This design was run with modified .lib files in place of the original ASAP7 PDK's. Gate delays, capacitances and power were changed (see the excerpt below), so these are not the results of the original ASAP7. The PDK's .lef, .gds and wire RC files are unchanged.

--- src/rtl/i2c_target.sv ---
// i2c_target: I2C target (slave) endpoint with a 7-bit address and no clock stretching.
// Samples raw SCL/SDA through 2-FF synchronizers and detects START/STOP.
// Matches TARGET_ADDR, then moves bytes to and from a local byte-stream interface.
// Ports:
//   clk, rst_n           system clock (>= 16x SCL), asynchronous active-low reset
//   scl_in, sda_in       raw bus pin values
//   sda_oe               1 = pull SDA low
//   addressed            pulse: address matched and ACKed
//   rd_mode              R/W bit of the current transaction
//   rx_valid, rx_data    received write byte (rx_data updates 1 clk before the pulse)
//   tx_req, tx_data      request/supply of the next read byte
//   tx_nack              pulse: host NACKed a read byte
//   stop                 pulse: STOP seen while busy
//   busy                 addressed transaction in progress
module i2c_target #(
  parameter logic [6:0] TARGET_ADDR = 7'h50
) (
  input  logic       clk,
  input  logic       rst_n,
  input  logic       scl_in,
  input  logic       sda_in,
  output logic       sda_oe,
  output logic       addressed,
  output logic       rd_mode,
  output logic       rx_valid,
  output logic [7:0] rx_data,
  output logic       tx_req,
  input  logic [7:0] tx_data,
  output logic       tx_nack,
  output logic       stop,
  output logic       busy
);

  typedef enum logic [2:0] {
    S_IDLE, S_ADDR, S_ADDR_ACK, S_WRITE, S_WRITE_ACK, S_READ, S_READ_ACK, S_IGNORE
  } state_e;

  state_e      state_q, state_d;
  logic        scl_s1_q, scl_s2_q, scl_h_q;
  logic        sda_s1_q, sda_s2_q, sda_h_q;
  logic [2:0]  cnt_q, cnt_d;
  logic [6:0]  sh_q, sh_d;
  logic        oe_q, oe_d;
  logic        busy_q, busy_d;
  logic        rd_q, rd_d;
  logic [7:0]  rx_data_q, rx_data_d;
  logic        rx_load_q, rx_load_d;
  logic        rx_valid_q;
  logic        addressed_q, addressed_d;
  logic        tx_req_q, tx_req_d;
  logic        tx_nack_q, tx_nack_d;
  logic        stop_q, stop_d;

  logic        scl_rise, scl_fall, start_det, stop_det;
  logic [7:0]  byte_in;

  assign scl_rise  = scl_s2_q & ~scl_h_q;
  assign scl_fall  = ~scl_s2_q & scl_h_q;
  assign start_det = scl_s2_q & sda_h_q & ~sda_s2_q;
  assign stop_det  = scl_s2_q & ~sda_h_q & sda_s2_q;
  // Receive shifter only needs 7 bits: the 8th comes straight from the pin.
  assign byte_in   = {sh_q, sda_s2_q};

  always_comb begin
    state_d     = state_q;
    cnt_d       = cnt_q;
    sh_d        = sh_q;
    oe_d        = oe_q;
    busy_d      = busy_q;
    rd_d        = rd_q;
    rx_data_d   = rx_data_q;
    rx_load_d   = 1'b0;
    addressed_d = 1'b0;
    tx_req_d    = 1'b0;
    tx_nack_d   = 1'b0;
    stop_d      = 1'b0;
    if (start_det) begin
      state_d = S_ADDR;
      cnt_d   = '0;
      busy_d  = 1'b0;
      oe_d    = 1'b0;
    end else if (stop_det) begin
      state_d = S_IDLE;
      oe_d    = 1'b0;
      stop_d  = busy_q;
      busy_d  = 1'b0;
    end else begin
      unique case (state_q)
        S_ADDR: if (scl_rise) begin
          sh_d  = byte_in[6:0];
          cnt_d = cnt_q + 3'd1;
          if (cnt_q == 3'd7) begin
            if (byte_in[7:1] == TARGET_ADDR && byte_in[7:1] != 7'h00) begin
              state_d = S_ADDR_ACK;
              rd_d    = byte_in[0];
            end else begin
              state_d = S_IGNORE;
            end
          end
        end
        // ACK slots: oe_q doubles as the phase flag (first fall drives, second fall ends).
        S_ADDR_ACK: begin
          if (scl_rise && oe_q) begin
            addressed_d = 1'b1;
            busy_d      = 1'b1;
            tx_req_d    = rd_q;
          end
          if (scl_fall) begin
            if (!oe_q) begin
              oe_d = 1'b1;
            end else if (rd_q) begin
              sh_d    = tx_data[6:0];
              oe_d    = ~tx_data[7];
              state_d = S_READ;
            end else begin
              oe_d    = 1'b0;
              state_d = S_WRITE;
            end
          end
        end
        S_WRITE: if (scl_rise) begin
          sh_d  = byte_in[6:0];
          cnt_d = cnt_q + 3'd1;
          if (cnt_q == 3'd7) begin
            rx_data_d = byte_in;
            rx_load_d = 1'b1;
            state_d   = S_WRITE_ACK;
          end
        end
        S_WRITE_ACK: if (scl_fall) begin
          if (!oe_q) begin
            oe_d = 1'b1;
          end else begin
            oe_d    = 1'b0;
            state_d = S_WRITE;
          end
        end
        S_READ: if (scl_fall) begin
          cnt_d = cnt_q + 3'd1;
          if (cnt_q == 3'd7) begin
            oe_d    = 1'b0;
            state_d = S_READ_ACK;
          end else begin
            oe_d = ~sh_q[6];
            sh_d = {sh_q[5:0], 1'b0};
          end
        end
        S_READ_ACK: begin
          if (scl_rise) begin
            if (!sda_s2_q) begin
              tx_req_d = 1'b1;
            end else begin
              tx_nack_d = 1'b1;
              state_d   = S_IGNORE;
            end
          end
          if (scl_fall) begin
            sh_d    = tx_data[6:0];
            oe_d    = ~tx_data[7];
            state_d = S_READ;
          end
        end
        default: ;
      endcase
    end
  end

  always_ff @(posedge clk or negedge rst_n) begin
    if (!rst_n) begin
      scl_s1_q    <= 1'b1;
      scl_s2_q    <= 1'b1;
      scl_h_q     <= 1'b1;
      sda_s1_q    <= 1'b1;
      sda_s2_q    <= 1'b1;
      sda_h_q     <= 1'b1;
      state_q     <= S_IDLE;
      cnt_q       <= '0;
      sh_q        <= '0;
      oe_q        <= 1'b0;
      busy_q      <= 1'b0;
      rd_q        <= 1'b0;
      rx_data_q   <= '0;
      rx_load_q   <= 1'b0;
      rx_valid_q  <= 1'b0;
      addressed_q <= 1'b0;
      tx_req_q    <= 1'b0;
      tx_nack_q   <= 1'b0;
      stop_q      <= 1'b0;
    end else begin
      {scl_h_q, scl_s2_q, scl_s1_q} <= {scl_s2_q, scl_s1_q, scl_in};
      {sda_h_q, sda_s2_q, sda_s1_q} <= {sda_s2_q, sda_s1_q, sda_in};
      state_q     <= state_d;
      cnt_q       <= cnt_d;
      sh_q        <= sh_d;
      oe_q        <= oe_d;
      busy_q      <= busy_d;
      rd_q        <= rd_d;
      rx_data_q   <= rx_data_d;
      rx_load_q   <= rx_load_d;
      rx_valid_q  <= rx_load_q;
      addressed_q <= addressed_d;
      tx_req_q    <= tx_req_d;
      tx_nack_q   <= tx_nack_d;
      stop_q      <= stop_d;
    end
  end

  assign sda_oe    = oe_q;
  assign addressed = addressed_q;
  assign rd_mode   = rd_q;
  assign rx_valid  = rx_valid_q;
  assign rx_data   = rx_data_q;
  assign tx_req    = tx_req_q;
  assign tx_nack   = tx_nack_q;
  assign stop      = stop_q;
  assign busy      = busy_q;

endmodule

--- config.mk ---
export PLATFORM = asap7
export DESIGN_NAME = i2c_target
export DESIGN_NICKNAME = d
export VERILOG_FILES = /design/src/rtl/i2c_target.sv
export SDC_FILE = /design/constraint.sdc
export NUM_CORES = 1
export LEC_CHECK = 0
export ABC_AREA = 1
export BC_NLDM_LIB_FILES = /design/modified/asap7sc7p5t_AO_RVT_FF_nldm_211120.lib /design/modified/asap7sc7p5t_INVBUF_RVT_FF_nldm_220122.lib /design/modified/asap7sc7p5t_OA_RVT_FF_nldm_211120.lib /design/modified/asap7sc7p5t_SIMPLE_RVT_FF_nldm_211120.lib /design/modified/asap7sc7p5t_SEQ_RVT_FF_nldm_220123.lib
export BUFFER_PORTS_ARGS = -buffer_cell BUFx4_ASAP7_75t_R
export CAP_MARGIN = 25
export CORE_MARGIN = 1
export CORE_UTILIZATION = 60
export CORNER = BC
export DETAILED_ROUTE_END_ITERATION = 16
export PLACE_DENSITY = 0.94
export SLEW_MARGIN = 20
export SYNTH_ARGS = -nofsm -noshare
export SYNTH_HDL_FRONTEND = slang
export SYNTH_SLANG_ARGS = --single-unit
export TNS_END_PERCENT = 5
--- constraint.sdc ---
# times in ps, capacitances in fF
create_clock -name clk -period 610 [get_ports clk]
set_input_delay 91.5 -clock clk [delete_from_list [all_inputs] [get_ports clk]]
set_output_delay 91.5 -clock clk [all_outputs]
set_load 2 [all_outputs]
--- asap7_excerpts/config.mk ---
# Some lines of asap7/config.mk
# A value set with ?= is a default, which the design's own settings replace.
export DONT_USE_CELLS          = *x1p*_ASAP7* *xp*_ASAP7*
export DONT_USE_CELLS          += SDF* ICG*
export PLACE_DENSITY ?= 0.60
export MIN_ROUTING_LAYER       ?= M2
export MIN_CLK_ROUTING_LAYER   ?= M4
export MAX_ROUTING_LAYER       ?= M7
--- asap7_excerpts/tech.lef ---
# Some lines of asap7/lef/asap7_tech_1x_201209.lef
LAYER M1
  TYPE ROUTING ;
  DIRECTION VERTICAL ;
  PITCH 0.036 ;
  WIDTH 0.018 ;
END M1
LAYER M2
  TYPE ROUTING ;
  DIRECTION HORIZONTAL ;
  WIDTH 0.018 ;
  PITCH 0.045 0.036 ;
END M2
LAYER M3
  TYPE ROUTING ;
  DIRECTION VERTICAL ;
  PITCH 0.036 ;
  WIDTH 0.018 ;
END M3
LAYER M4
  TYPE ROUTING ;
  DIRECTION HORIZONTAL ;
  PITCH 0.048 ;
  WIDTH 0.024 ;
END M4
LAYER M5
  TYPE ROUTING ;
  DIRECTION VERTICAL ;
  PITCH 0.048 ;
  WIDTH 0.024 ;
END M5
LAYER M6
  TYPE ROUTING ;
  DIRECTION HORIZONTAL ;
  PITCH 0.064 ;
  WIDTH 0.032 ;
END M6
LAYER M7
  TYPE ROUTING ;
  DIRECTION VERTICAL ;
  PITCH 0.064 ;
  WIDTH 0.032 ;
  TYPE ROUTING ;
  DIRECTION VERTICAL ;
END M7
# Some lines of asap7/lef/asap7sc7p5t_28_R_1x_220121a.lef
SITE asap7sc7p5t
  CLASS CORE ;
  SIZE 0.054 BY 0.270 ;
END asap7sc7p5t
--- asap7_excerpts/setRC.tcl ---
# Some lines of asap7/setRC.tcl
# Resistance in kohm and capacitance in fF, per um of wire. Final timing uses extracted values instead.
set_layer_rc -layer M2 -resistance 4.62311E-02 -capacitance 1.84542E-01
set_layer_rc -layer M3 -resistance 3.63251E-02 -capacitance 1.53955E-01
set_layer_rc -layer M4 -resistance 2.03083E-02 -capacitance 1.89434E-01
set_layer_rc -layer M5 -resistance 1.93005E-02 -capacitance 1.71593E-01
set_layer_rc -layer M6 -resistance 1.18619E-02 -capacitance 1.76146E-01
set_layer_rc -layer M7 -resistance 1.25311E-02 -capacitance 1.47030E-01
set_wire_rc -signal -resistance 3.23151E-02 -capacitance 1.73323E-01
set_wire_rc -clock -resistance 5.13971E-02 -capacitance 1.44549E-01
--- asap7_excerpts/modified/cells.lib ---
/* modified .lib (not the original values) */
/* An excerpt, not the whole library; the values are the modified ones that the flow read. It holds,
   for a selection of cell families, the type with the most instances after synthesis (run 1). Some
   cells of the worst setup path after synthesis (run 1) are included. Some of that path's arcs have
   their delay table, with only the index points near the path's slews and loads. Further tables are
   examples, with their first few index points only. Units and nominal conditions, the same in each
   file, are given once. Other cells, attributes and tables are omitted. */
/* /design/modified/asap7sc7p5t_AO_RVT_FF_nldm_211120.lib (modified) */
library (asap7sc7p5t_AO_RVT_FF_nldm_211120) {
  delay_model : table_lookup;
  capacitive_load_unit (1,ff);
  leakage_power_unit : "1pW";
  time_unit : "1ps";
  voltage_unit : "1V";
  nom_voltage : 0.77;
  lu_table_template (delay_template_7x7_x1) {
    variable_1 : input_net_transition;
    variable_2 : total_output_net_capacitance;
  }
  cell (AO21x1_ASAP7_75t_R) {
    area : 0.08748;
    leakage_power () {
      value : 130.404;
    }
    pin (Y) {
      direction : output;
      function : "(A1 * A2) + (B)";
    }
    pin (A1) {
      direction : input;
      capacitance : 0.458806;
    }
    pin (A2) {
      direction : input;
      capacitance : 0.469288;
    }
    pin (B) {
      direction : input;
      capacitance : 0.469503;
    }
  }
  cell (AOI21x1_ASAP7_75t_R) {
    area : 0.11664;
    pin (Y) {
      direction : output;
      function : "(!A1 * !B) + (!A2 * !B)";
      timing () {
        related_pin : "A2";
        timing_sense : negative_unate;
        timing_type : combinational;
        cell_fall (delay_template_7x7_x1) {
          index_1 ("5, 10, 20");
          index_2 ("5.76, 11.52, 23.04");
          values ( \
            "18.9882, 32.4235, 59.2584", \
            "20.1572, 33.5885, 60.4206", \
            "22.5426, 35.9891, 62.8451" \
          );
        }
      }
    }
    pin (A1) {
      direction : input;
      capacitance : 0.917445;
    }
    pin (A2) {
      direction : input;
      capacitance : 0.80643;
    }
    pin (B) {
      direction : input;
      capacitance : 0.918799;
    }
  }
}
/* /design/modified/asap7sc7p5t_INVBUF_RVT_FF_nldm_220122.lib (modified) */
library (asap7sc7p5t_INVBUF_RVT_FF_nldm_211120) {
  lu_table_template (delay_template_7x7_x1) {
    variable_1 : input_net_transition;
    variable_2 : total_output_net_capacitance;
  }
  cell (BUFx6f_ASAP7_75t_R) {
    area : 0.1458;
    leakage_power () {
      value : 725.385;
    }
    pin (Y) {
      direction : output;
      function : "A";
      timing () {
        related_pin : "A";
        timing_sense : positive_unate;
        timing_type : combinational;
        cell_rise (delay_template_7x7_x1) {
          index_1 ("10, 20");
          index_2 ("5.76, 11.52");
          values ( \
            "24.1237, 28.9867", \
            "28.3902, 33.2742" \
          );
        }
      }
    }
    pin (A) {
      direction : input;
      capacitance : 1.21318;
    }
  }
  cell (INVx1_ASAP7_75t_R) {
    area : 0.04374;
    leakage_power () {
      value : 65.8847;
    }
    pin (Y) {
      direction : output;
      function : "!A";
    }
    pin (A) {
      direction : input;
      capacitance : 0.629019;
    }
  }
  cell (INVx4_ASAP7_75t_R) {
    area : 0.08748;
    pin (Y) {
      direction : output;
      function : "!A";
      timing () {
        related_pin : "A";
        timing_sense : negative_unate;
        timing_type : combinational;
        cell_rise (delay_template_7x7_x1) {
          index_1 ("40, 80, 160");
          index_2 ("2.88, 5.76");
          values ( \
            "16.1888, 21.9599", \
            "21.6979, 29.5796", \
            "29.8974, 40.191" \
          );
        }
        cell_fall (delay_template_7x7_x1) {
          index_1 ("20, 40, 80");
          index_2 ("2.88, 5.76");
          values ( \
            "10.4099, 14.5188", \
            "13.0253, 18.576", \
            "16.115, 23.4402" \
          );
        }
      }
    }
    pin (A) {
      direction : input;
      capacitance : 2.38584;
    }
  }
}
/* /design/modified/asap7sc7p5t_OA_RVT_FF_nldm_211120.lib (modified) */
library (asap7sc7p5t_OA_RVT_FF_nldm_211120) {
  lu_table_template (delay_template_7x7_x1) {
    variable_1 : input_net_transition;
    variable_2 : total_output_net_capacitance;
  }
  cell (OA21x2_ASAP7_75t_R) {
    area : 0.10206;
    leakage_power () {
      value : 162.198;
    }
    pin (Y) {
      direction : output;
      function : "(A1 * B) + (A2 * B)";
      timing () {
        related_pin : "A1";
        timing_sense : positive_unate;
        timing_type : combinational;
        cell_rise (delay_template_7x7_x1) {
          index_1 ("5, 10");
          index_2 ("1.44, 2.88, 5.76");
          values ( \
            "26.984, 31.3499, 38.8285", \
            "29.5054, 33.8724, 41.3451" \
          );
        }
      }
    }
    pin (A1) {
      direction : input;
      capacitance : 0.544154;
    }
    pin (A2) {
      direction : input;
      capacitance : 0.570671;
    }
    pin (B) {
      direction : input;
      capacitance : 0.559962;
    }
  }
}
/* /design/modified/asap7sc7p5t_SIMPLE_RVT_FF_nldm_211120.lib (modified) */
library (asap7sc7p5t_SIMPLE_RVT_FF_nldm_250407) {
  lu_table_template (delay_template_7x7) {
    variable_1 : input_net_transition;
    variable_2 : total_output_net_capacitance;
  }
  power_lut_template (power_template_7x7) {
    variable_1 : input_transition_time;
    variable_2 : total_output_net_capacitance;
  }
  cell (AND3x1_ASAP7_75t_R) {
    area : 0.08748;
    cell_leakage_power : 93.4993;
    leakage_power () {
      value : 93.4993;
    }
    pin (Y) {
      direction : output;
      function : "(A * B * C)";
      timing () {
        related_pin : "A";
        timing_sense : positive_unate;
        timing_type : combinational;
        cell_rise (delay_template_7x7) {
          index_1 ("10, 20, 40, 80");
          index_2 ("0.72, 1.44, 2.88, 5.76");
          values ( \
            "16.6202, 19.108, 23.3733, 31.0596", \
            "19.0527, 21.5536, 25.8324, 33.5142", \
            "22.3294, 24.8554, 29.2444, 37.0817", \
            "26.9705, 29.5225, 33.8652, 41.6783" \
          );
        }
      }
      internal_power () {
        related_pin : "C";
        rise_power (power_template_7x7) {
          index_1 ("5, 10, 20");
          index_2 ("0.72, 1.44");
          values ( \
            "0.242624, 0.249213", \
            "0.235469, 0.241987", \
            "0.228832, 0.233096" \
          );
        }
      }
    }
    pin (A) {
      direction : input;
      capacitance : 0.633722;
    }
    pin (B) {
      direction : input;
      capacitance : 0.594074;
    }
    pin (C) {
      direction : input;
      capacitance : 0.626054;
    }
  }
  cell (NAND2x1_ASAP7_75t_R) {
    area : 0.08748;
    cell_leakage_power : 210.306;
    leakage_power () {
      value : 210.306;
    }
    pin (Y) {
      direction : output;
      function : "(!A) + (!B)";
      timing () {
        related_pin : "B";
        timing_sense : negative_unate;
        timing_type : combinational;
        cell_rise (delay_template_7x7) {
          index_1 ("10, 20, 40");
          index_2 ("0.72, 1.44");
          values ( \
            "8.42818, 10.7097", \
            "10.8499, 13.8672", \
            "14.3961, 18.3492" \
          );
        }
      }
      internal_power () {
        related_pin : "B";
        rise_power (power_template_7x7) {
          index_1 ("5, 10, 20");
          index_2 ("0.72, 1.44, 2.88");
          values ( \
            "0.173525, 0.189719, 0.204536", \
            "0.158265, 0.172315, 0.188657", \
            "0.15287, 0.161275, 0.172551" \
          );
        }
      }
    }
    pin (A) {
      direction : input;
      capacitance : 0.755286;
    }
    pin (B) {
      direction : input;
      capacitance : 0.756385;
    }
  }
  cell (NOR2x1_ASAP7_75t_R) {
    area : 0.08748;
    cell_leakage_power : 83.9474;
    leakage_power () {
      value : 83.9474;
    }
    pin (Y) {
      direction : output;
      function : "(!A * !B)";
      timing () {
        related_pin : "A";
        timing_sense : negative_unate;
        timing_type : combinational;
        cell_rise (delay_template_7x7) {
          index_1 ("5, 10, 20");
          index_2 ("0.72, 1.44, 2.88");
          values ( \
            "12.356, 15.7961, 22.5245", \
            "14.5754, 18.1253, 24.8873", \
            "17.4347, 21.6671, 29.1809" \
          );
        }
      }
    }
    pin (A) {
      direction : input;
      capacitance : 0.926024;
    }
    pin (B) {
      direction : input;
      capacitance : 0.938561;
    }
  }
  cell (OR2x2_ASAP7_75t_R) {
    area : 0.08748;
    cell_leakage_power : 186.898;
    leakage_power () {
      value : 186.898;
    }
    pin (Y) {
      direction : output;
      function : "(A) + (B)";
      timing () {
        related_pin : "A";
        timing_sense : positive_unate;
        timing_type : combinational;
        cell_rise (delay_template_7x7) {
          index_1 ("5, 10");
          index_2 ("1.44, 2.88, 5.76");
          values ( \
            "21.9969, 25.6241, 32.0183", \
            "24.4004, 28.0181, 34.4242" \
          );
        }
      }
    }
    pin (A) {
      direction : input;
      capacitance : 0.396142;
    }
    pin (B) {
      direction : input;
      capacitance : 0.394709;
    }
  }
  cell (TIEHIx1_ASAP7_75t_R) {
    area : 0.04374;
    cell_leakage_power : 1.29727;
    leakage_power () {
      value : 1.29727;
    }
    pin (H) {
      direction : output;
      function : "1";
    }
  }
}
/* /design/modified/asap7sc7p5t_SEQ_RVT_FF_nldm_220123.lib (modified) */
library (asap7sc7p5t_SEQ_RVT_FF_nldm_220123) {
  lu_table_template (delay_template_7x7) {
    variable_1 : input_net_transition;
    variable_2 : total_output_net_capacitance;
  }
  power_lut_template (passive_power_template_7x1) {
    variable_1 : input_transition_time;
  }
  cell (DFFASRHQNx1_ASAP7_75t_R) {
    area : 0.37908;
    leakage_power () {
      value : 535.786;
    }
    pin (QN) {
      direction : output;
      function : "IQN";
      timing () {
        related_pin : "CLK";
        timing_sense : non_unate;
        timing_type : rising_edge;
        cell_rise (delay_template_7x7) {
          index_1 ("5, 10");
          index_2 ("1.44, 2.88, 5.76, 11.52");
          values ( \
            "61.5232, 70.3842, 85.0948, 110.119", \
            "63.8415, 72.7068, 87.4143, 112.494" \
          );
        }
      }
    }
    pin (CLK) {
      direction : input;
      capacitance : 0.483026;
      internal_power () {
        when : "(!D * !RESETN * !SETN * !QN)";
        rise_power (passive_power_template_7x1) {
          index_1 ("5, 10");
          values ( \
            "0.28098, 0.276914" \
          );
        }
      }
    }
    pin (D) {
      direction : input;
      capacitance : 0.598492;
    }
    pin (RESETN) {
      direction : input;
      capacitance : 0.770793;
    }
    pin (SETN) {
      direction : input;
      capacitance : 1.11788;
    }
    ff (IQN,IQNN) {
      clear : "!SETN";
      clocked_on : "CLK";
      next_state : "!D";
      preset : "!RESETN";
    }
  }
}
# results with the modified .lib
* Word level (Yosys, flattened, before mapping) *
Cells that the tools add are included.

storage, ports and cells
  register bits = 36
  bits of input ports = 12
  output and inout port bits = 16
  word-level logic and storage cells = 150

operators by class
  mux-type cells = 68
  bitwise operators = 14
  reduce and logical (&&, ||, !) cells = 17
  equality and inequality tests = 31
  add/sub/neg operators = 1

operator list
  kind                                            count
  two-way mux 3 bit                               21
  two-way mux 7 bit                               7
  inequality test 4 bit (second input constant)   11
  two-way mux 1 bit                               35
  case mux 7 bit (4 select lines)                 1
  case mux 3 bit (6 select lines)                 1
  inequality test 2 bit (second input constant)   7
  AND reduction 13 bit                            1
  == test 3 bit (second input constant)           4
  inequality test 5 bit (second input constant)   2
  AND reduction 10 bit                            1
  AND reduction 5 bit                             2
  nonzero test 3 bit                              3
  NOT 1 bit                                       8
  nonzero test 8 bit                              1
  == test 7 bit (second input constant)           1
  nonzero test 7 bit                              1
  AND 1 bit                                       6
  == test 3 x 2 -> 1 bit (second input constant)  2
  case mux 3 bit (2 select lines)                 1
  AND reduction 6 bit                             1
  nonzero test 6 bit                              1
  case mux 1 bit (4 select lines)                 1
  AND reduction 4 bit                             1
  other kinds (10)                                11

* Longest topological paths before layout *
Gate-level depths: netlist (run 1).

  depth in word-level cells = 8
  depth in mapped cells = 11
  mapped depth without buffers = 10

* Least setup slack after synthesis (run 1) *
OpenSTA, ideal clock, no wires.

  path type = register -> register
  start point = register sda_s2_q
  end point = register rx_data_q[7], in the netlist rx_data[7]
  arrival time = 234.6 ps
  period minus slack after synthesis = 257.0 ps
  path slack = 353.0 ps
  buffers on the path = 1
  cell stages (with the launch flop) = 9
  required time = 587.5 ps
  library setup time = 22.5 ps
  path through = DFFASRHQNx1 > INVx4 > NAND2x1 > AOI21x1 > INVx4 > AND3x1 > BUFx6f > AND3x1 > AO21x2

on the way
  word-level cells in the longest chain between the ends = 4
  elaborated cells between the ends (all ways) = 6
  classes of those cells = bitwise: 5; reduce/logical: 1

RTL lines
  item                             RTL line  text
  start, declared                  40        logic sda_s1_q, sda_s2_q, sda_h_q;
  start signal, assigned           191       {sda_h_q, sda_s2_q, sda_s1_q} <= {sda_s2_q, sda_s1_q, sda_in};
  NOT 1 bit                        59        assign start_det = scl_s2_q & sda_h_q & ~sda_s2_q;
  AND 1 bit                        59
  NOT 1 bit (no line)              n/a
  AND reduction 5 bit (no line) *  n/a
  end signal, assigned             198       rx_data_q <= rx_data_d;
  end, declared                    46        logic [7:0] rx_data_q, rx_data_d;

Mark *: on every way between the ends. The rest lies on a longest branch, timed or not.
A chain may end at the register's enable or synchronous reset.

* Final worst setup path (run 1) *
  start point = register oe_q, in the netlist sda_oe
  end point = output port sda_oe

RTL lines
  item                    RTL line  text
  start, declared         43        logic oe_q, oe_d;
  start signal, assigned  179       oe_q <= 1'b0;
  start signal, assigned  195       oe_q <= oe_d;
  end, declared           22        output logic sda_oe,

No word-level cell between the ends.

* Cells and area after synthesis (run 1), for the excerpt's cell types *
instances and area
  cell              count  area of all instances (sq um)
  NAND2x1           60     5.249
  INVx1             38     1.662
  DFFASRHQNx1       36     13.647
  AND3x1            29     2.537
  AO21x1            18     1.575
  AOI21x1           13     1.516
  BUFx6f            4      0.583
  OA21x2            4      0.408
  INVx4             2      0.175
  OR2x2             2      0.175
  NOR2x1            1      0.087
  TIEHIx1           1      0.044
  other types (15)  52     6.240
  total             260    33.898

* Worst setup path after synthesis (run 1), arc by arc *
OpenSTA, ideal clock, no wires.

start of the path
  path type = register -> register
  clock arrival at the launching flip-flop = 0.0 ps

arcs
  cell         arc        edges         slew at the input (ps)  load capacitance (fF)  cell delay (ps)
  DFFASRHQNx1  CLK to QN  rise to rise  0.0                     4.83                   78.0
  INVx4        A to Y     rise to fall  58.6                    4.38                   17.8
  NAND2x1      B to Y     fall to rise  23.8                    0.81                   11.9
  AOI21x1      A2 to Y    rise to fall  18.0                    7.30                   25.7
  INVx4        A to Y     fall to rise  44.8                    4.21                   19.6
  AND3x1       A to Y     rise to rise  23.9                    1.97                   23.8
  BUFx6f       A to Y     rise to rise  15.9                    6.41                   27.2
  AND3x1       A to Y     rise to rise  16.7                    0.47                   17.4
  AO21x2       B to Y     rise to rise  7.7                     0.60                   13.3

end of the path
  arrival time = 234.6 ps
  required time = 587.5 ps
  path slack = 353.0 ps

# results with the modified .lib
==> impl_metrics.toml, run 1 <==
[pwr]
leakagePower_nw = 50.3
vdd_drop_max_v = 0.00210
cellPowerDensity_nw_per_um2 = 10300

[cells_and_area]
drive_above_1_share = 0.212
layout.nets = 336
antenna_cells = 0
final_common_cell = "NAND2x1"
area_delta_synth_final_pct = 17.6
final_area_um2 = 39.8
mostFrequentLayoutCells = "NAND2x1 (60), INVx1 (38), DFFASRHQNx1 (36), TIEHIx1 (36), AND3x1 (29)"

[cts]
ctsHoldBuffers = 0
clk_pin_slew_ps = 45
h-tree-depth = 2
cts.path.max_buffers = 2
clock-sinks = 36
cts_root_buf = "BUFx2"
postCtsSetupBuffers = 0
insertion_delay_ps = 69
cts_resized = 0
cts_tree = "done"
cts_buffers = 5

[sta]
setup_tns_ps = 0
hold_violations = 0
rsz0062_at_grt = "false"
maxSlewHeadroom = 0.659
clock_skew_ps = 5.81
max_freq_mhz = 3010
setup_violations = 0
worst_pin_slew_ps = 109
period_share = 0.544
period_minus_slack_ps = 332
slew_violations = 0

[flow_run]
cap_viol_max_count = 0

[routing]
dr_total_vias = 2316
wl_m4_um = 83
detail_route.wl_per_cell_um = 1.54
drcViolationCount = 0
drt-pass1-iter-count = 2
routed_wl_um = 585
wirelength_m2_um = 201
vias_per_cell = 6.11
wl_m3_um = 287
dr.max_layer_used = "M5"
drtIter0Drc = 41
ant_nets = 0

[global_routing]
grt_pass1_vias = 2142
grt_pass1_wl_um = 985
grt.total_usage = 0.0868
grt_max_degree = 37
gr-total-overflow = 0

[floorplanning]
die_y_um = 9.52
die_area_um2 = 90.6
core_area_um2 = 54.3
start_util = 0.624
ios = 28
num_rows = 27
die_x_um = 9.52

[logic_synthesis]
synth_top_area_frac = 0.403
synth-main-ff-cell = "DFFASRHQNx1"
synth_area_um2 = 33.9
synth_top_area_cell = "DFFASRHQNx1"
async_reset_ff_frac = 1.00
yosysWarnings = 1
syn_inst = 260
ys_ff_latch = 36
synth_area_leaders = "DFFASRHQNx1 (40%), NAND2x1 (15%), AND3x1 (7.5%)"
synth_cell_type_count = 27
yosysSeqAreaShare = 0.403
syn_avg_cell_area_um2 = 0.130

[critical_path]
critPathKind = "reg -> out"
critPathLaunchType = "register"
path_cells = "INVx1 -> BUFx4"
cp_num_buf_inv = 2
arrival_ps = 241
path_max_fanout = 4
crit_required_ps = 519
worstSetupEndpointType = "output pin"
critPathTopFamily = "flip-flops"
cpPeakStageDelay_ps = 87
crit_slowest_cell = "DFFASRHQNx1"

[run_status]
status = "finished clean"

[worst_hold_path]
hold_class = "in -> reg"

[place]
place_congestion = 0.526
placed_area_um2 = 39.1
portBuffers = 27
dpl.hpwl_um = 456
## area by class of cell
class | instances | area, µm²
flip-flops and latches | 36 | 13.6
fillers | 285 | 14.5
clock inverters | 2 | 0.160
well taps | 54 | 1.57
multi-input cells | 171 | 17.2
repair buffers | 27 | 2.76
inverters | 47 | 2.33
clock buffers | 6 | 0.598
tie cells | 36 | 1.57
## report_power, final
| part | total [mW] | internal, mW | switching [mW] |
|---|---|---|---|
| sequential | 0.109 | 0.0857 | 0.0233 |
| clock | 0.0599 | 0.0287 | 0.0312 |
| combinational | 0.243 | 0.0913 | 0.152 |
## synthesized netlist by cell type (2+ instances only)
cell         count
AOI211x1         2
NAND2x1         60
NAND3x1         15
AOI21x1         13
OR2x2            2
AO21x2           3
INVx3            2
AO21x1          18
DFFASRHQNx1     36
BUFx6f           4
NAND2x2          4
AND4x1           2
INVx2            4
AND3x1          29
INVx4            2
OA21x2           4
INVx1           38
OAI21x1          3
AND2x2          11
## flip-flops by register name, indices dropped and copies added (netlist names), 3 cells and up
| name | count |
|---|---|
| state_q | 3 |
| rx_data | 8 |
| cnt_q | 3 |
| sh_q | 7 |
## per-layer routing
layer / up-vias / GRT usage
M7: - / 0
M6: 0 / 0
M5: 0 / 0.0235
M4: 16 / 0.0243
M3: 158 / 0.176
M2: 1224 / 0.200
M1: 918 / -
## final timing paths
| path | from | to | slack (ps) | depth (start not counted) |
|---|---|---|---|---|
| worst max-delay path | sda_oe$_DFFE_PN0P_ | sda_oe | 278 | 2 |
| worst min-delay path | scl_in | scl_s1_q$_DFF_PN1_ | 23 | 1 |
| worst max register to register | state_q[0]$_DFFE_PN0P_ | rx_data[7]$_DFFE_PN0P_ | 307 | 7 |
| worst min register to register | rx_load_q$_DFF_PN0_ | rx_valid$_DFF_PN0_ | 44 | 1 |
| max in group asynchronous | rst_n | sda_s2_q$_DFF_PN1_ | 506 | 1 |
| min in group asynchronous | rst_n | rx_data[4]$_DFFE_PN0P_ | 27 | 1 |
## through the flow
step | utilization | std cells | power [mW] | setup slack, ps | hold slack, ps
after global placement | 0.720 | 371 | 0.346 | 321 | 49.3
after CTS | 0.733 | 379 | 0.413 | 276 | 20.4
after detailed placement | 0.720 | 371 | 0.351 | 319 | 49.4
after floorplan | - | 295 | 0.327 | 353 | 48.0
after global routing | 0.733 | 379 | 0.430 | 268 | 16.8
final | 0.733 | 379 | 0.412 | 278 | 22.9
## cell families after synthesis
family	share of synthesized area
other	0.00129
DFF	0.403
AOI/OAI and AO/OA	0.137
buffers and inverters	0.0886
and+or+nand+nor	0.371
Power figures use the tool's default switching activity.
==> inputs of run 2 (changes only) <==
--- a/config.mk
+++ b/config.mk
@@ -10,10 +10,10 @@
 export BUFFER_PORTS_ARGS = -buffer_cell BUFx4_ASAP7_75t_R
 export CAP_MARGIN = 25
 export CORE_MARGIN = 1
-export CORE_UTILIZATION = 60
+export CORE_UTILIZATION = 53
 export CORNER = BC
 export DETAILED_ROUTE_END_ITERATION = 16
-export PLACE_DENSITY = 0.94
+export PLACE_DENSITY = 0.89
 export SLEW_MARGIN = 20
 export SYNTH_ARGS = -nofsm -noshare
 export SYNTH_HDL_FRONTEND = slang
==> constraint.sdc (replaced) <==
# times in ps, capacitances in fF
create_clock -name clk -period 290 [get_ports clk]
set_input_delay 43.5 -clock clk [delete_from_list [all_inputs] [get_ports clk]]
set_output_delay 43.5 -clock clk [all_outputs]
set_load 2 [all_outputs]
# results with the modified .lib
==> impl_metrics.toml, run 2 (synthesis gave the netlist of run 1 again) <==
[run_status]
status = "finished clean"

[floorplanning]
die_y_um = 10.0
ios = 28
die_area_um2 = 99.9
die_x_um = 10.0
num_rows = 29
start_util = 0.545
core_area_um2 = 62.2

[routing]
wl_m3_um = 309
dr_total_vias = 2354
wl_m4_um = 56
drt-pass1-iter-count = 4
detail_route.wl_per_cell_um = 1.49
routed_wl_um = 590
vias_per_cell = 5.94
wirelength_m2_um = 213
drcViolationCount = 0
ant_nets = 0
drtIter0Drc = 36

[cts]
cts_root_buf = "BUFx2"
cts.path.max_buffers = 2
clock-sinks = 36
h-tree-depth = 2
cts_tree = "done"
cts_buffers = 5
clk_pin_slew_ps = 41
insertion_delay_ps = 66

[critical_path]
arrival_ps = 328
worstSetupEndpointType = "register"
startpoint = "state_q[1]$_DFFE_PN0P_"
regToRegSetupSlack_ps = 8
path_max_fanout = 9
cp_num_buf_inv = 2
critPathLaunchType = "register"
timing.rr.start = "state_q[1]$_DFFE_PN0P_"
cp_common_cell = "NAND2x1"
r2r-end = "sh_q[3]$_DFFE_PN0P_"
cpPeakStageDelay_ps = 100
r2r_cells = 9
critPathKind = "reg -> reg"
critPathTopFamily = "simple AND/OR/NAND/NOR gates"
path_cells = "INVx3 -> AND3x1 -> NAND2x1 -> NAND2x1 -> INVx1 -> AND2x4 -> NAND2x2 -> NAND2x1 -> NAND2x1"
crit_slowest_cell = "DFFASRHQNx1"
crit_required_ps = 335

[pwr]
vdd_drop_max_v = 0.00448
netSwitchingPower_mw = 0.430
p_int_mw = 0.450
leakagePower_nw = 52.4
p_clk_frac = 0.138
seqPwrFrac = 0.245
swShare = 0.489
cellPowerDensity_nw_per_um2 = 21500
p_comb_frac = 0.618

[sta]
hold_violations = 0
worst_pin_slew_ps = 111
max_freq_mhz = 3540
slew_violations = 0
maxSlewHeadroom = 0.655
rsz0062_at_grt = "false"
setup_tns_ps = 0
clock_skew_ps = 5.86
period_minus_slack_ps = 282
setup_violations = 0
period_share = 0.974

[cells_and_area]
drive_above_1_share = 0.243
final_common_cell = "NAND2x1"
area_delta_synth_final_pct = 21.0
largest_register_ffs = 8
fill_cells = 305
layout.nets = 349
antenna_cells = 0
final_area_um2 = 41.0
mostFrequentLayoutCells = "NAND2x1 (60), INVx1 (38), DFFASRHQNx1 (36), TIEHIx1 (36), AND3x1 (29)"

[global_routing]
grt_max_degree = 37
grt_pass1_wl_um = 988
grt.total_usage = 0.0767
gr-total-overflow = 0
grt_pass1_vias = 2238

[place]
dpl.hpwl_um = 473
placed_area_um2 = 39.6
portBuffers = 27
place_congestion = 0.519

[flow_run]
cap_viol_max_count = 0

[worst_hold_path]
hold_class = "in -> async"
## run 2: cell count changes in the layout (fill, tap and decap cells not counted)
cell,previous run,this run
BUFx2,5,11
BUFx3,0,8
INVx4,3,2
## run 2: layer usage
layer | vias up | track usage | share of wire
M6 | 0 | 0 | 0
M2 | 1270 | 0.164 | 0.36
M7 | - | 0 | 0
M3 | 122 | 0.163 | 0.52
M5 | 0 | 0.0184 | 0.019
M1 | 944 | - | -
M4 | 18 | 0.0251 | 0.095
## run 2: how the worst max path moves through the flow
| stage | slack (ps) | cells after the start | end |
|---|---|---|---|
| 5_1_grt | 1 | 7 | rx_data[1]$_DFFE_PN0P_ |
| 2_1_floorplan | 33 | 8 | rx_data[7]$_DFFE_PN0P_ |
| 6_report | 8 | 9 | sh_q[3]$_DFFE_PN0P_ |
| 4_1_cts | 9 | 2 | sda_oe |
| 3_3_place_gp | 25 | 8 | state_q[2]$_DFFE_PN0P_ |
| 3_5_place_dp | 20 | 7 | rx_data[1]$_DFFE_PN0P_ |
## run 2: layout make-up
class	instances	area, µm²	area share
clock buffer	7	0.671	0.0164
clock inverter	1	0.0729	0.00178
inverter	47	2.33	0.0569
multi-input combinational	171	17.2	0.419
sequential	36	13.6	0.333
tap	58	1.69	0.0412
tie	36	1.57	0.0384
timing repair buffer	40	3.82	0.0931
## run 2: power groups by stage
stage                     registers (mW)  logic, mW  clock network [mW]
after floorplan                    0.208      0.480                   0
after global placement             0.218      0.530                   0
after detailed placement           0.219      0.538                   0
after CTS                          0.215      0.541               0.124
after global routing               0.218      0.573               0.128
final                              0.215      0.543               0.121
## run 2: stage by stage
| step | util | instances | power, mW | hold WS (ps) | worst slack (ps) |
|---|---|---|---|---|---|
| detailed placement | 0.638 | 380 | 0.758 | 49.8 | 19.6 |
| CTS | 0.656 | 393 | 0.880 | 4.69 | 9.27 |
| floorplan | - | 295 | 0.688 | 4.30 | 33.0 |
| global placement | 0.638 | 380 | 0.748 | 48.2 | 24.5 |
| global route | 0.660 | 396 | 0.920 | 4.45 | 1.42 |
| finish | 0.660 | 396 | 0.880 | 6.32 | 7.67 |
## run 2: what timing repair did
action,4_1_cts,5_1_grt
gates resized for setup,0,0
endpoints found under the setup margin,0,1
setup buffers,0,3
hold endpoints to repair,32,0
hold buffers,5,0
## run 2: worst reg2reg max path, delay by kind of cell (launching register included)
kind	cells	stage delay, ps
buffers and inverters	2	46
flip-flops	1	100
AND/OR/NAND/NOR	7	117
==> inputs of run 3 (changes only) <==
--- a/config.mk
+++ b/config.mk
@@ -10,10 +10,10 @@
 export BUFFER_PORTS_ARGS = -buffer_cell BUFx4_ASAP7_75t_R
 export CAP_MARGIN = 25
 export CORE_MARGIN = 1
-export CORE_UTILIZATION = 53
+export CORE_UTILIZATION = 50
 export CORNER = BC
 export DETAILED_ROUTE_END_ITERATION = 16
-export PLACE_DENSITY = 0.89
+export PLACE_DENSITY = 0.85
 export SLEW_MARGIN = 20
 export SYNTH_ARGS = -nofsm -noshare
 export SYNTH_HDL_FRONTEND = slang
# results with the modified .lib
==> impl_metrics.toml, run 3 (synthesis gave the netlist of run 1 again) <==
[cts]
cts_buffers = 5
h-tree-depth = 2
cts_root_buf = "BUFx2"
cts_resized = 0
clk_pin_slew_ps = 44
cts.path.max_buffers = 2
insertion_delay_ps = 68
clock-sinks = 36
cts_tree = "done"

[sta]
hold_ws_ps = 1.55
max_freq_mhz = 3590
worst_pin_slew_ps = 103
period_minus_slack_ps = 278
setup_violations = 0
hold_violations = 0
rsz0062_at_grt = "false"
clock_skew_ps = 5.37
setup_tns_ps = 0
period_share = 0.960
slew_violations = 0
maxSlewHeadroom = 0.678

[cells_and_area]
drive_above_1_share = 0.238
final_common_cell = "NAND2x1"
antenna_cells = 0
mostFrequentLayoutCells = "NAND2x1 (60), INVx1 (38), DFFASRHQNx1 (36), TIEHIx1 (36), AND3x1 (29)"
area_delta_synth_final_pct = 20.2
largest_register_ffs = 8
layout.nets = 347
final_area_um2 = 40.7

[run_status]
status = "finished clean"

[pwr]
cellPowerDensity_nw_per_um2 = 21100
leakagePower_nw = 51.5
total_power_mw = 0.859
vdd_drop_max_v = 0.00442

[global_routing]
grt_pass1_wl_um = 967
grt.total_usage = 0.0746
gr-total-overflow = 0
grt_pass1_vias = 2226
grt_max_degree = 37

[flow_run]
cap_viol_max_count = 0

[routing]
vias_per_cell = 5.81
routed_wl_um = 585
dr_total_vias = 2302
detail_route.wl_per_cell_um = 1.48
drcViolationCount = 0
ant_nets = 0
drt-pass1-iter-count = 2
drtIter0Drc = 49

[floorplanning]
ios = 28
start_util = 0.513
core_area_um2 = 66.0
die_x_um = 10.2
die_area_um2 = 105
num_rows = 30
die_y_um = 10.2

[critical_path]
critPathTopFamily = "flip-flops"
critPathKind = "reg -> reg"
arrival_ps = 330
critPathLaunchType = "register"
path_cells = "INVx4 -> NAND2x1 -> AOI21x1 -> INVx4 -> AND3x1 -> NAND2x1 -> AO21x2"
timing.rr.start = "sda_s2_q$_DFF_PN1_"
cpPeakStageDelay_ps = 96
r2r_cells = 7
path_max_fanout = 11
startpoint = "sda_s2_q$_DFF_PN1_"
cp_num_buf_inv = 2
crit_slowest_cell = "DFFASRHQNx1"
crit_required_ps = 342
worstSetupEndpointType = "register"
regToRegSetupSlack_ps = 12
r2r-end = "rx_data[1]$_DFFE_PN0P_"

[place]
dpl.hpwl_um = 477
place_congestion = 0.536
portBuffers = 27
placed_area_um2 = 39.7

[worst_hold_path]
hold_class = "in -> async"
-- run 3: cell types whose count changed in the layout (fill, tap and decap cells not counted), sizes merged --
cell / before / now
BUF: 47 / 43
INV: 48 / 50
-- run 3: worst max-delay path by stage --
stage	endpoint	slack, ps	depth (start not counted)
6_report	rx_data[1]$_DFFE_PN0P_	12	7
3_5_place_dp	rx_data[1]$_DFFE_PN0P_	22	7
4_1_cts	sda_oe	5	2
2_1_floorplan	rx_data[7]$_DFFE_PN0P_	33	8
3_3_place_gp	state_q[0]$_DFFE_PN0P_	24	8
5_1_grt	rx_data[1]$_DFFE_PN0P_	0.2	7
-- run 3: timing repair --
| item | 4_1_cts | 5_1_grt |
|---|---|---|
| hold endpoints to repair | 32 | 0 |
| hold buffers | 5 | 0 |
| setup buffers | 0 | 1 |
| endpoints found under the setup margin | 0 | 2 |
-- run 3: report_power, final --
| part | switching [mW] | internal [mW] |
|---|---|---|
| Sequential | 0.0322 | 0.180 |
| Clock | 0.0647 | 0.0344 |
| Combinational | 0.338 | 0.210 |
-- run 3: area by class of cell --
class                   instances  area, µm²
clock inverters                 3      0.219
tie cells                      36       1.57
inverters                      47       2.33
repair buffers                 38       3.65
well taps                      60       1.75
flip-flops and latches         36       13.6
multi-input cells             171       17.2
clock buffers                   5      0.365
fillers                       348       25.3
-- run 3: layer usage --
metal	global-route usage	vias to the layer above	wire length, µm
M2	0.155	1220	199
M4	0.0260	23	65
M3	0.159	119	300
M6	0	0	0
M1	-	940	-
M5	0.0225	0	19
M7	0	-	0
-- run 3: stage by stage --
step	util	setup WS, ps	std cells
2_1_floorplan	-	33.0	295
3_3_place_gp	0.601	24.3	382
3_5_place_dp	0.601	21.9	382
4_1_cts	0.615	4.81	395
5_1_grt	0.617	0.172	396
6_report	0.617	11.6	396
